## src/rtl/bp_pkg.sv

```systemverilog
// Shared definitions for the branch prediction slice.
// Holds the direction encodings, the default sizing constants, and the
// training bundle that the resolver sends back to the 2-bit direction
// predictor. The predictor uses the same bundle type.
package bp_pkg;

    localparam logic TAKEN     = 1'b1;
    localparam logic NOT_TAKEN = 1'b0;

    localparam int DEFAULT_DEPTH = 4;
    localparam int DEFAULT_CNT_W = 16;

    // Training strobe to the predictor: result marks a valid update and
    // taken carries the actual branch direction.
    typedef struct packed {
        logic result;
        logic taken;
    } bp_update_t;

endpackage

```

## src/rtl/bp_sat_counter.sv

```systemverilog
// Saturating up-counter with an enable input.
// Once the count reaches all-ones it stays there until reset.
// Ports:
//   clk   - rising-edge clock
//   rst_n - asynchronous active-low reset, clears the count
//   en    - increment request for this cycle
//   count - current registered count
module bp_sat_counter #(
    parameter int W = 16
) (
    input  logic         clk,
    input  logic         rst_n,
    input  logic         en,
    output logic [W-1:0] count
);

    logic [W-1:0] count_q;
    logic [W-1:0] count_d;

    // Increment only while the count is below its ceiling.
    always_comb begin
        count_d = count_q;
        if (en && (count_q != {W{1'b1}})) begin
            count_d = count_q + 1'b1;
        end
    end

    always_ff @(posedge clk or negedge rst_n) begin
        if (!rst_n) begin
            count_q <= '0;
        end else begin
            count_q <= count_d;
        end
    end

    assign count = count_q;

endmodule

```

## src/rtl/branch_resolver.sv

```systemverilog
// Branch resolver: queues issued direction predictions in order and checks
// each one against the actual outcome when the oldest branch resolves.
// Ports:
//   clk, rst_n                  - clock and asynchronous active-low reset
//   pred_valid, pred_taken      - prediction issue (push)
//   pred_ready                  - queue not full
//   resolve_valid, resolve_taken- oldest branch resolves (pop)
//   upd_result, upd_taken       - one-cycle predictor training strobe
//   mispredict                  - one-cycle pulse on a wrong prediction
//   resolve_err                 - one-cycle pulse on a resolve with an empty queue
//   overflow                    - sticky, a push was attempted while full
//   occupancy                   - entries currently queued
//   branch_cnt, mispred_cnt     - saturating statistics counters
module branch_resolver
    import bp_pkg::*;
#(
    parameter int DEPTH = DEFAULT_DEPTH,
    parameter int CNT_W = DEFAULT_CNT_W
) (
    input  logic                       clk,
    input  logic                       rst_n,
    input  logic                       pred_valid,
    input  logic                       pred_taken,
    output logic                       pred_ready,
    input  logic                       resolve_valid,
    input  logic                       resolve_taken,
    output logic                       upd_result,
    output logic                       upd_taken,
    output logic                       mispredict,
    output logic                       resolve_err,
    output logic                       overflow,
    output logic [$clog2(DEPTH+1)-1:0] occupancy,
    output logic [CNT_W-1:0]           branch_cnt,
    output logic [CNT_W-1:0]           mispred_cnt
);

    localparam int IDX_W = $clog2(DEPTH);
    localparam int PTR_W = IDX_W + 1;
    localparam int OCC_W = $clog2(DEPTH+1);

    logic [DEPTH-1:0] fifo_q, fifo_d;
    logic [PTR_W-1:0] wr_ptr_q, wr_ptr_d;
    logic [PTR_W-1:0] rd_ptr_q, rd_ptr_d;
    bp_update_t       upd_q, upd_d;
    logic             mispredict_q, mispredict_d;
    logic             resolve_err_q, resolve_err_d;
    logic             overflow_q, overflow_d;

    logic empty;
    logic full;
    logic head;
    logic pop;
    logic miss;
    logic push;

    // The extra pointer MSB separates a full queue from an empty one.
    assign empty = (wr_ptr_q == rd_ptr_q);
    assign full  = (wr_ptr_q[IDX_W] != rd_ptr_q[IDX_W]) &&
                   (wr_ptr_q[IDX_W-1:0] == rd_ptr_q[IDX_W-1:0]);
    assign head  = fifo_q[rd_ptr_q[IDX_W-1:0]];

    assign pop  = resolve_valid && !empty;
    assign miss = pop && (head != resolve_taken);
    // A push coinciding with a mispredict is wrong-path and is discarded.
    assign push = pred_valid && !full && !miss;

    always_comb begin
        fifo_d        = fifo_q;
        wr_ptr_d      = wr_ptr_q;
        rd_ptr_d      = rd_ptr_q;
        upd_d.result  = pop;
        upd_d.taken   = pop ? resolve_taken : NOT_TAKEN;
        mispredict_d  = miss;
        resolve_err_d = resolve_valid && empty;
        overflow_d    = overflow_q | (pred_valid && full && !miss);

        if (push) begin
            fifo_d[wr_ptr_q[IDX_W-1:0]] = pred_taken;
            wr_ptr_d = wr_ptr_q + 1'b1;
        end

        // A misprediction flushes every younger entry along with the head.
        if (miss) begin
            rd_ptr_d = wr_ptr_q;
        end else if (pop) begin
            rd_ptr_d = rd_ptr_q + 1'b1;
        end
    end

    always_ff @(posedge clk or negedge rst_n) begin
        if (!rst_n) begin
            fifo_q        <= '0;
            wr_ptr_q      <= '0;
            rd_ptr_q      <= '0;
            upd_q         <= '{result: 1'b0, taken: NOT_TAKEN};
            mispredict_q  <= 1'b0;
            resolve_err_q <= 1'b0;
            overflow_q    <= 1'b0;
        end else begin
            fifo_q        <= fifo_d;
            wr_ptr_q      <= wr_ptr_d;
            rd_ptr_q      <= rd_ptr_d;
            upd_q         <= upd_d;
            mispredict_q  <= mispredict_d;
            resolve_err_q <= resolve_err_d;
            overflow_q    <= overflow_d;
        end
    end

    // Statistics advance on the same edge that raises the training strobe.
    bp_sat_counter #(.W(CNT_W)) u_branch_cnt (
        .clk   (clk),
        .rst_n (rst_n),
        .en    (pop),
        .count (branch_cnt)
    );

    bp_sat_counter #(.W(CNT_W)) u_mispred_cnt (
        .clk   (clk),
        .rst_n (rst_n),
        .en    (miss),
        .count (mispred_cnt)
    );

    assign pred_ready  = !full;
    assign occupancy   = OCC_W'(wr_ptr_q - rd_ptr_q);
    assign upd_result  = upd_q.result;
    assign upd_taken   = upd_q.taken;
    assign mispredict  = mispredict_q;
    assign resolve_err = resolve_err_q;
    assign overflow    = overflow_q;

endmodule

```

## config.mk

```make
export PLATFORM = asap7
export DESIGN_NAME = branch_resolver
export DESIGN_NICKNAME = d
export VERILOG_FILES = /design/src/rtl/bp_pkg.sv /design/src/rtl/bp_sat_counter.sv /design/src/rtl/branch_resolver.sv
export SDC_FILE = /design/constraint.sdc
export NUM_CORES = 1
export LEC_CHECK = 0
export BUFFER_PORTS_ARGS = -buffer_cell BUFx2_ASAP7_75t_R
export CAP_MARGIN = 20
export CORE_ASPECT_RATIO = 1.2
export CORE_UTILIZATION = 46
export CORNER = BC
export DETAILED_ROUTE_END_ITERATION = 10
export PLACE_DENSITY = 0.72
export SLEW_MARGIN = 10
export SYNTH_ARGS = -nofsm -noshare
export SYNTH_HDL_FRONTEND = slang
export SYNTH_HIERARCHICAL = 1
export SYNTH_MINIMUM_KEEP_SIZE = 0
export SYNTH_SLANG_ARGS = --single-unit
```

## constraint.sdc

```tcl
# times in ps, capacitances in fF
create_clock -name clk -period 320 [get_ports clk]
set_input_delay 32 -clock clk [delete_from_list [all_inputs] [get_ports clk]]
set_output_delay 32 -clock clk [all_outputs]
set_load 2 [all_outputs]
```

==> reports/metrics.yaml, run 1 <==
timing:
  relSlewSlack_pct: 50.9
  hold_viol: 0
  finalMaxSlewViolations: 0
  fin_crit_sh_pct: 86.2
  fmax_ghz: 3.62
  tns_ps: 0
  worst_pin_slew_ps: 157
  setup_viol: 0
  skew_ps: 4.70
  rsz0062_at_grt: "false"
  period_minus_slack_ps: 276
finish:
  final_common_cell: "BUFx2"
  fin_cells: 418
  antennaDiodeCount: 0
  regArea_um2: 17.8
  multi_input_area_um2: 16.8
  drive_gt1_share_pct: 29.2
  nets: 352
  area_delta_synth_final_pct: 20.0
  nFillCells: 445
  layout_common_cells: "BUFx2, INVx1, DFFASRHQNx1, TIEHIx1, OR3x1"
setup_path:
  cp_max_fo: 7
  arrival_ps: 305
  path_class: "reg -> reg"
  cpMaxStageDelayCell: "DFFASRHQNx1"
  max_stage_delay_ps: 64
  endpoint_kind: "register"
  r2r_setup_slack_ps: 44
  path_cells: "XOR2x2 > OR3x2 > NAND2x2 > AO31x2 > INVx3 > INVx1 > OR4x1 > OR4x1 > XNOR2x2"
  cp.required_ps: 349
  crit_family: "simple AND/OR/NAND/NOR gates"
  critical_path_buf_inv_count: 2
  timing.critical_path.mode_cell: "OR4x1"
  crit_path_start_kind: "register"
drt:
  first_pass_iters: 2
  vias: 2482
  initialDrtViolationCount: 56
  wl_m3_um: 326
  postRouteAntennaNets: 0
  drt-m2-wl_um: 228
  routed_wl_um: 626
  viasPerCell: 5.94
  drc: 0
  dr_wl_m4_um: 43
  wl_per_cell_um: 1.50
die:
  io_pins: 47
  std_cell_rows: 36
  fp.dieH_um: 11.9
  die_area_um2: 123
  core_area_um2: 79.8
  die_w_um: 10.3
  initial_core_util_pct: 47.4
global_route:
  overflow: 0
  grt_pass1_wl_mm: 1.06
  first_global_vias: 2369
  grt_max_degree: 48
  grt_util_all_layers_pct: 6.57
clocking:
  ctsHoldBuffers: 0
  cts_buffers: 5
  clock_latency_ps: 42
  cts_buffer_depth: 2
  cts_num_sinks: 47
  cts_max_level: 2
  cts_setup_buffers: 0
  cts_root_buf: "BUFx2"
  cts.reportedPaths.clkPinSlew_ps: 32
  cts_resized: 0
  tritoncts: "done"
yosys:
  yosysTopAreaCell: "DFFASRHQNx1"
  ys_types: 32
  syn_inst: 253
  netlist_area_um2: 37.8
  synth_area_leaders: "DFFASRHQNx1, INVx1, XNOR2x2"
  synth_seq_cells: 47
  seq_area_frac_synth_pct: 47.1
  ys_warn_count: 34
  synth_top_area_share_pct: 47.1
  avgSynthCellArea_um2: 0.149
placed_design:
  hpwl_um: 478
  place_congestion: 0.528
  io_buffers: 46
  dp_cells: 410
pwr:
  power.density_mw_per_mm2: 22700
  power.leakage_nw: 22.2
  irDropWorstVdd_uv: 5250
job:
  maxCapViolCount: 0
run_status:
  status: "finished clean"
worst_hold_path:
  hold_class: "in -> reg"
## power by group
group	total (W)	internal (W)	switching, W
Sequential	0.000354	0.000282	0.0000715
Combinational	0.000555	0.000285	0.000270
Clock	0.000121	0.0000487	0.0000728
Total	0.00103	0.000616	0.000414
## final timing paths
check                         startpoint                endpoint  cells past startpoint
setup / recovery             wr_ptr_q[0]  u_mispred_cnt/count[5]                      9
hold / removal             resolve_valid               upd_taken                      2
setup reg to reg             wr_ptr_q[0]  u_mispred_cnt/count[5]                      9
hold reg to reg                 overflow                overflow                      1
max in group asynchronous          rst_n  u_mispred_cnt/count[2]                      1
min in group asynchronous          rst_n   u_branch_cnt/count[6]                      1
## synthesized netlist by cell type, drive strengths merged
master / number
FA: 1
OR2: 3
NOR2: 6
AND3: 5
TIEHI: 3
AOI211: 1
AO21: 8
OR5: 3
AO31: 1
AND2: 7
OA211: 3
OR4: 17
NAND3: 1
AND4: 5
INV: 49
DFFASRHQN: 47
AOI21: 7
XNOR2: 21
OR3: 20
OA21: 10
XOR2: 4
NAND2: 7
BUF: 8
AOI22: 2
OAI21: 8
NOR3: 6
## cells by family (layout without fill, tap and decap cells)
family	count (synthesis)	in the layout	share of synthesized area [%]
buf+inv	57	106	7.98
xor+xnor	25	25	10.9
flops	47	47	47.1
fa+ha+maj	1	1	0.540
other cells	3	47	0.347
simple gates	80	80	21.1
compound gates	40	40	12.0
## flip-flops by register name, summed over array words and instances, names as in the netlist
signal               flops
fifo_q                   4
mispredict               1
overflow                 1
rd_ptr_q                 3
resolve_err              1
u_branch_cnt/count      16
u_mispred_cnt/count     16
upd_result               1
upd_taken                1
wr_ptr_q                 3
## layer usage
layer / up-vias / share of wire [%] / global-route usage (%)
M1: 953 / - / -
M5: 0 / 4.3 / 2.37
M2: 1402 / 36 / 13.4
M4: 27 / 6.9 / 2.22
M3: 100 / 52 / 14.1
M6: 0 / 0 / 0
M7: - / 0 / 0
## area by class of cell
cell class	count	share of cell area, %
multi-input combinational	146	37.1
clock buffer	7	1.48
tie	47	4.53
clock inverter	1	0.193
sequential	47	39.3
timing repair buffer	49	7.97
tap	72	4.63
inverter	49	4.79
## stage by stage
stage | util, % | total power [W] | hold slack (ps) | worst slack (ps) | area (µm²)
after detailed placement | 55.9 | 0.000917 | 37.8 | 51.3 | 44.6
after floorplan | - | 0.000807 | 15.1 | 45.5 | 39.7
final | 56.9 | 0.00103 | 2.52 | 44.1 | 45.4
after global placement | 55.9 | 0.000913 | 37.2 | 54.7 | 44.6
after global routing | 56.9 | 0.00107 | 0.277 | 37.7 | 45.4
after CTS | 56.9 | 0.00104 | 1.69 | 45.6 | 45.4
Power figures use the tool's default switching activity.
==> run 2, diff against run 1 <==
- clock period: 320 -> 280 ps (I/O delays scaled with it)
==> reports/metrics.yaml, run 2 (same netlist as run 1, synthesis figures left out) <==
timing:
  fin_crit_sh_pct: 96.0
  worst_pin_slew_ps: 157
  hold_viol: 0
  finalMaxSlewViolations: 0
  fmax_ghz: 3.72
  setup_viol: 0
  tns_ps: 0
  skew_ps: 3.57
  period_minus_slack_ps: 269
  relSlewSlack_pct: 50.8
  fin_hold_ws_ps: 6.38
  rsz0062_at_grt: "false"
die:
  fp.dieH_um: 11.9
  die_w_um: 10.3
  std_cell_rows: 36
  initial_core_util_pct: 47.4
  core_area_um2: 79.8
  die_area_um2: 123
  io_pins: 47
global_route:
  overflow: 0
  grt_pass1_wl_mm: 1.06
  grt_max_degree: 48
  first_global_vias: 2393
  grt_util_all_layers_pct: 6.48
setup_path:
  crit_path_start_kind: "register"
  path_class: "reg -> reg"
  endpoint_kind: "register"
  arrival_ps: 297
  cp_max_fo: 8
  cp.required_ps: 308
placed_design:
  hpwl_um: 486
  io_buffers: 46
  place_area_um2: 44.8
  place_congestion: 0.536
drt:
  routed_wl_um: 630
  first_pass_iters: 2
  initialDrtViolationCount: 34
  vias: 2520
  drc: 0
  viasPerCell: 5.97
  wl_per_cell_um: 1.49
  wl_m3_um: 324
  dr_wl_m4_um: 42
  drt-m2-wl_um: 233
  postRouteAntennaNets: 0
clocking:
  cts_buffer_depth: 2
  cts.reportedPaths.clkPinSlew_ps: 30
  cts_root_buf: "BUFx2"
  tritoncts: "done"
  cts_buffers: 5
  clock_latency_ps: 41
  cts_num_sinks: 47
  cts_setup_buffers: 0
  cts_max_level: 2
pwr:
  irDropWorstVdd_uv: 6270
  power.leakage_nw: 22.2
  power.density_mw_per_mm2: 25500
finish:
  drive_gt1_share_pct: 30.0
  final_common_cell: "BUFx2"
  antennaDiodeCount: 0
  layout_common_cells: "BUFx2, INVx1, DFFASRHQNx1, TIEHIx1, OR3x1"
  final_area_um2: 45.5
  area_delta_synth_final_pct: 20.4
  nFillCells: 463
  nets: 357
worst_hold_path:
  hold_class: "in -> reg"
job:
  maxCapViolCount: 0
run_status:
  status: "finished clean"
[run 2: area by class of cell]
cell class,instances,area [µm²],area share (%)
Sequential cell,47,17.8,39.2
Multi-Input combinational cell,146,16.8,37.0
Timing Repair Buffer,54,4.01,8.81
Inverter,49,2.17,4.77
Tap cell,72,2.10,4.61
Tie cell,47,2.06,4.52
Clock buffer,6,0.437,0.961
Clock inverter,1,0.0729,0.160
[run 2: through the flow]
step / total power (W) / std cells / util, % / worst slack, ps
after floorplan: 0.000922 / 297 / - / 5.55
after global placement: 0.00105 / 412 / 56.1 / 22.7
after detailed placement: 0.00106 / 412 / 56.1 / 19.4
after CTS: 0.00116 / 420 / 56.9 / 13.7
after global routing: 0.00120 / 422 / 57.0 / 6.39
final: 0.00116 / 422 / 57.0 / 11.2
[run 2: where the power goes]
part           switching, W  internal [W]
Clock             0.0000808     0.0000310
Combinational      0.000318      0.000333
Sequential        0.0000759      0.000323
Total              0.000475      0.000686
[run 2: critical path, stage by stage (launching register included)]
cell         delay [ps]
DFFASRHQNx1          57
XOR2x2               30
OR3x2                31
NAND2x2              17
AO31x2               25
INVx3                 9
INVx1                11
OR3x1                31
OR3x1                25
XNOR2x1              17
[run 2: worst paths after layout]
check	endpoint	slack, ps	start	cells after the start
min	overflow	6	pred_valid	3
max reg2reg	u_mispred_cnt/count[11]	11	rd_ptr_q[2]	9
min in group asynchronous	u_branch_cnt/count[5]	11	rst_n	1
min reg2reg	overflow	37	overflow	1
max in group asynchronous	u_mispred_cnt/count[4]	234	rst_n	1
max	u_mispred_cnt/count[11]	11	rd_ptr_q[2]	9
[run 2: routing by layer]
layer / global-route usage [%] / up-vias / part of all wire [%]
M3: 13.8 / 120 / 51
M1: - / 965 / -
M5: 2.37 / 0 / 4.8
M6: 0 / 0 / 0
M2: 13.4 / 1407 / 37
M4: 2.06 / 28 / 6.7
M7: 0 / - / 0
[run 2: repair_timing]
action | CTS | global route
endpoints found under the hold margin | 1 | 2
gates resized for setup | 0 | 0
hold buffers | 1 | 2
==> run 3, diff against run 2 <==
- BUFFER_PORTS_ARGS: -buffer_cell BUFx2_ASAP7_75t_R -> default
- CORE_ASPECT_RATIO: 1.2 -> 0.7
- DONT_BUFFER_PORTS: default -> 1
- PLACE_DENSITY: 0.72 -> 0.67
==> reports/metrics.yaml, run 3 (same netlist as run 1, synthesis figures left out) <==
run_status:
  status: "finished clean"
die:
  die_w_um: 12.8
  fp.dieH_um: 9.58
  io_pins: 47
  die_area_um2: 123
  initial_core_util_pct: 48.0
  core_area_um2: 78.7
  std_cell_rows: 27
global_route:
  grt_max_degree: 48
  first_global_vias: 2215
  overflow: 0
  grtUsagem3_pct: 12.1
  grt_pass1_wl_mm: 1.05
  use_m4_pct: 3.14
  grt_util_all_layers_pct: 6.70
  gr-max-usage-layer: "M2"
  use_m2_pct: 15.9
pwr:
  p_sw_w: 0.000456
  p_int_w: 0.000651
  irDropWorstVdd_uv: 6620
  power.leakage_nw: 19.8
  power.density_mw_per_mm2: 26300
  p_comb_share_pct: 52.4
  swShare_pct: 41.2
  power.share.clock_pct: 11.6
  sequentialPowerShare_pct: 36.0
clocking:
  tritoncts: "done"
  clock_latency_ps: 42
  cts_num_sinks: 47
  cts_buffers: 5
  cts.reportedPaths.clkPinSlew_ps: 19
  cts_setup_buffers: 0
  cts_max_level: 2
  cts_root_buf: "BUFx4"
  cts_buffer_depth: 2
timing:
  period_minus_slack_ps: 266
  fin_crit_sh_pct: 95.0
  fin_ws_ps: 13.9
  fmax_ghz: 3.76
  skew_ps: 2.42
  hold_viol: 0
  relSlewSlack_pct: 51.2
  fin_hold_ws_ps: 2.13
  worst_pin_slew_ps: 156
  tns_ps: 0
  rsz0062_at_grt: "false"
  setup_viol: 0
  finalMaxSlewViolations: 0
drt:
  postRouteAntennaNets: 0
  wl_per_cell_um: 1.76
  first_pass_iters: 2
  initialDrtViolationCount: 50
  drc: 0
  routed_wl_um: 639
  viasPerCell: 6.47
  vias: 2347
setup_path:
  path_cells: "XOR2x2 > OR3x2 > NAND2x2 > AO31x2 > INVx3 > INVx1 > OR4x1 > OR4x1 > XNOR2x2"
  r2r_setup_slack_ps: 14
  cpMaxStageDelayCell: "DFFASRHQNx1"
  cp.required_ps: 309
  crit_path_start_kind: "register"
  startpoint: "wr_ptr_q[1]"
  timing.critical_path.mode_cell: "OR4x1"
  rr_startpoint: "wr_ptr_q[1]"
  cp_max_fo: 6
  max_stage_delay_ps: 56
  arrival_ps: 295
  endpoint_kind: "register"
  path_class: "reg -> reg"
finish:
  final_common_cell: "INVx1"
  area_delta_synth_final_pct: 11.5
  layout_common_cells: "INVx1, DFFASRHQNx1, TIEHIx1"
  drive_gt1_share_pct: 20.7
  fin_cells: 363
  nets: 316
  antennaDiodeCount: 0
placed_design:
  hpwl_um: 491
  place_congestion: 0.538
  dp_worst_setup_slack_ps: 18.2
  dp_cells: 349
  io_buffers: 0
worst_hold_path:
  worst_hold_startpoint: "pred_taken"
  hold_class: "in -> reg"
job:
  maxCapViolCount: 0
## run 3: cell type report
cell class / count / area (µm²)
repair buffers: 13 / 1.04
clock buffers: 6 / 0.583
tie cells: 47 / 2.06
multi-input cells: 146 / 16.8
clock inverters: 1 / 0.0729
well taps: 54 / 1.57
inverters: 49 / 2.17
flip-flops and latches: 47 / 17.8
fillers: 436 / 36.6
## run 3: power by group through the flow
stage               clock network, W  logic (W)  registers, W
detailed placement                 0   0.000575      0.000406
CTS                         0.000132   0.000585      0.000399
floorplan                          0   0.000528      0.000394
global route                0.000138   0.000609      0.000405
finish                      0.000128   0.000580      0.000399
global placement                   0   0.000571      0.000405
## run 3: critical path: cells and delay by family (launching register included)
| kind | cells | cell delay (ps) |
|---|---|---|
| flip-flops | 1 | 56 |
| buffers and inverters | 2 | 20 |
| AO/OA/AOI/OAI | 1 | 21 |
| XOR/XNOR | 2 | 54 |
| AND/OR/NAND/NOR | 4 | 101 |
## run 3: path summary, 6_finish.rpt
kind,to,cells after the start
min in group asynchronous,u_branch_cnt/count[4],1
max in group asynchronous,u_mispred_cnt/count[2],1
min reg2reg,overflow,1
min,fifo_q[3],2
max,u_mispred_cnt/count[5],9
max reg2reg,u_mispred_cnt/count[5],9
## run 3: what timing repair did
item                       in CTS  in global routing
hold buffers                    7                  0
hold endpoints to repair       56                  0
resized for setup               0                  0
setup endpoints to repair       0                  0
## run 3: layer usage
layer	routed length (µm)	part of all wire, %	up-vias
M1	-	-	878
M2	266	42	1320
M3	281	44	116
M4	64	10	31
M5	27	4.2	2
M6	0	0	0
M7	0	0	-
## run 3: per-stage QoR
step	utilization (%)	instance area, µm²	total power (W)
after floorplan	-	39.7	0.000922
final	53.5	42.2	0.00111
after global placement	52.1	41.0	0.000976
after global routing	53.5	42.2	0.00115
after detailed placement	52.1	41.0	0.000981
after CTS	53.5	42.2	0.00112
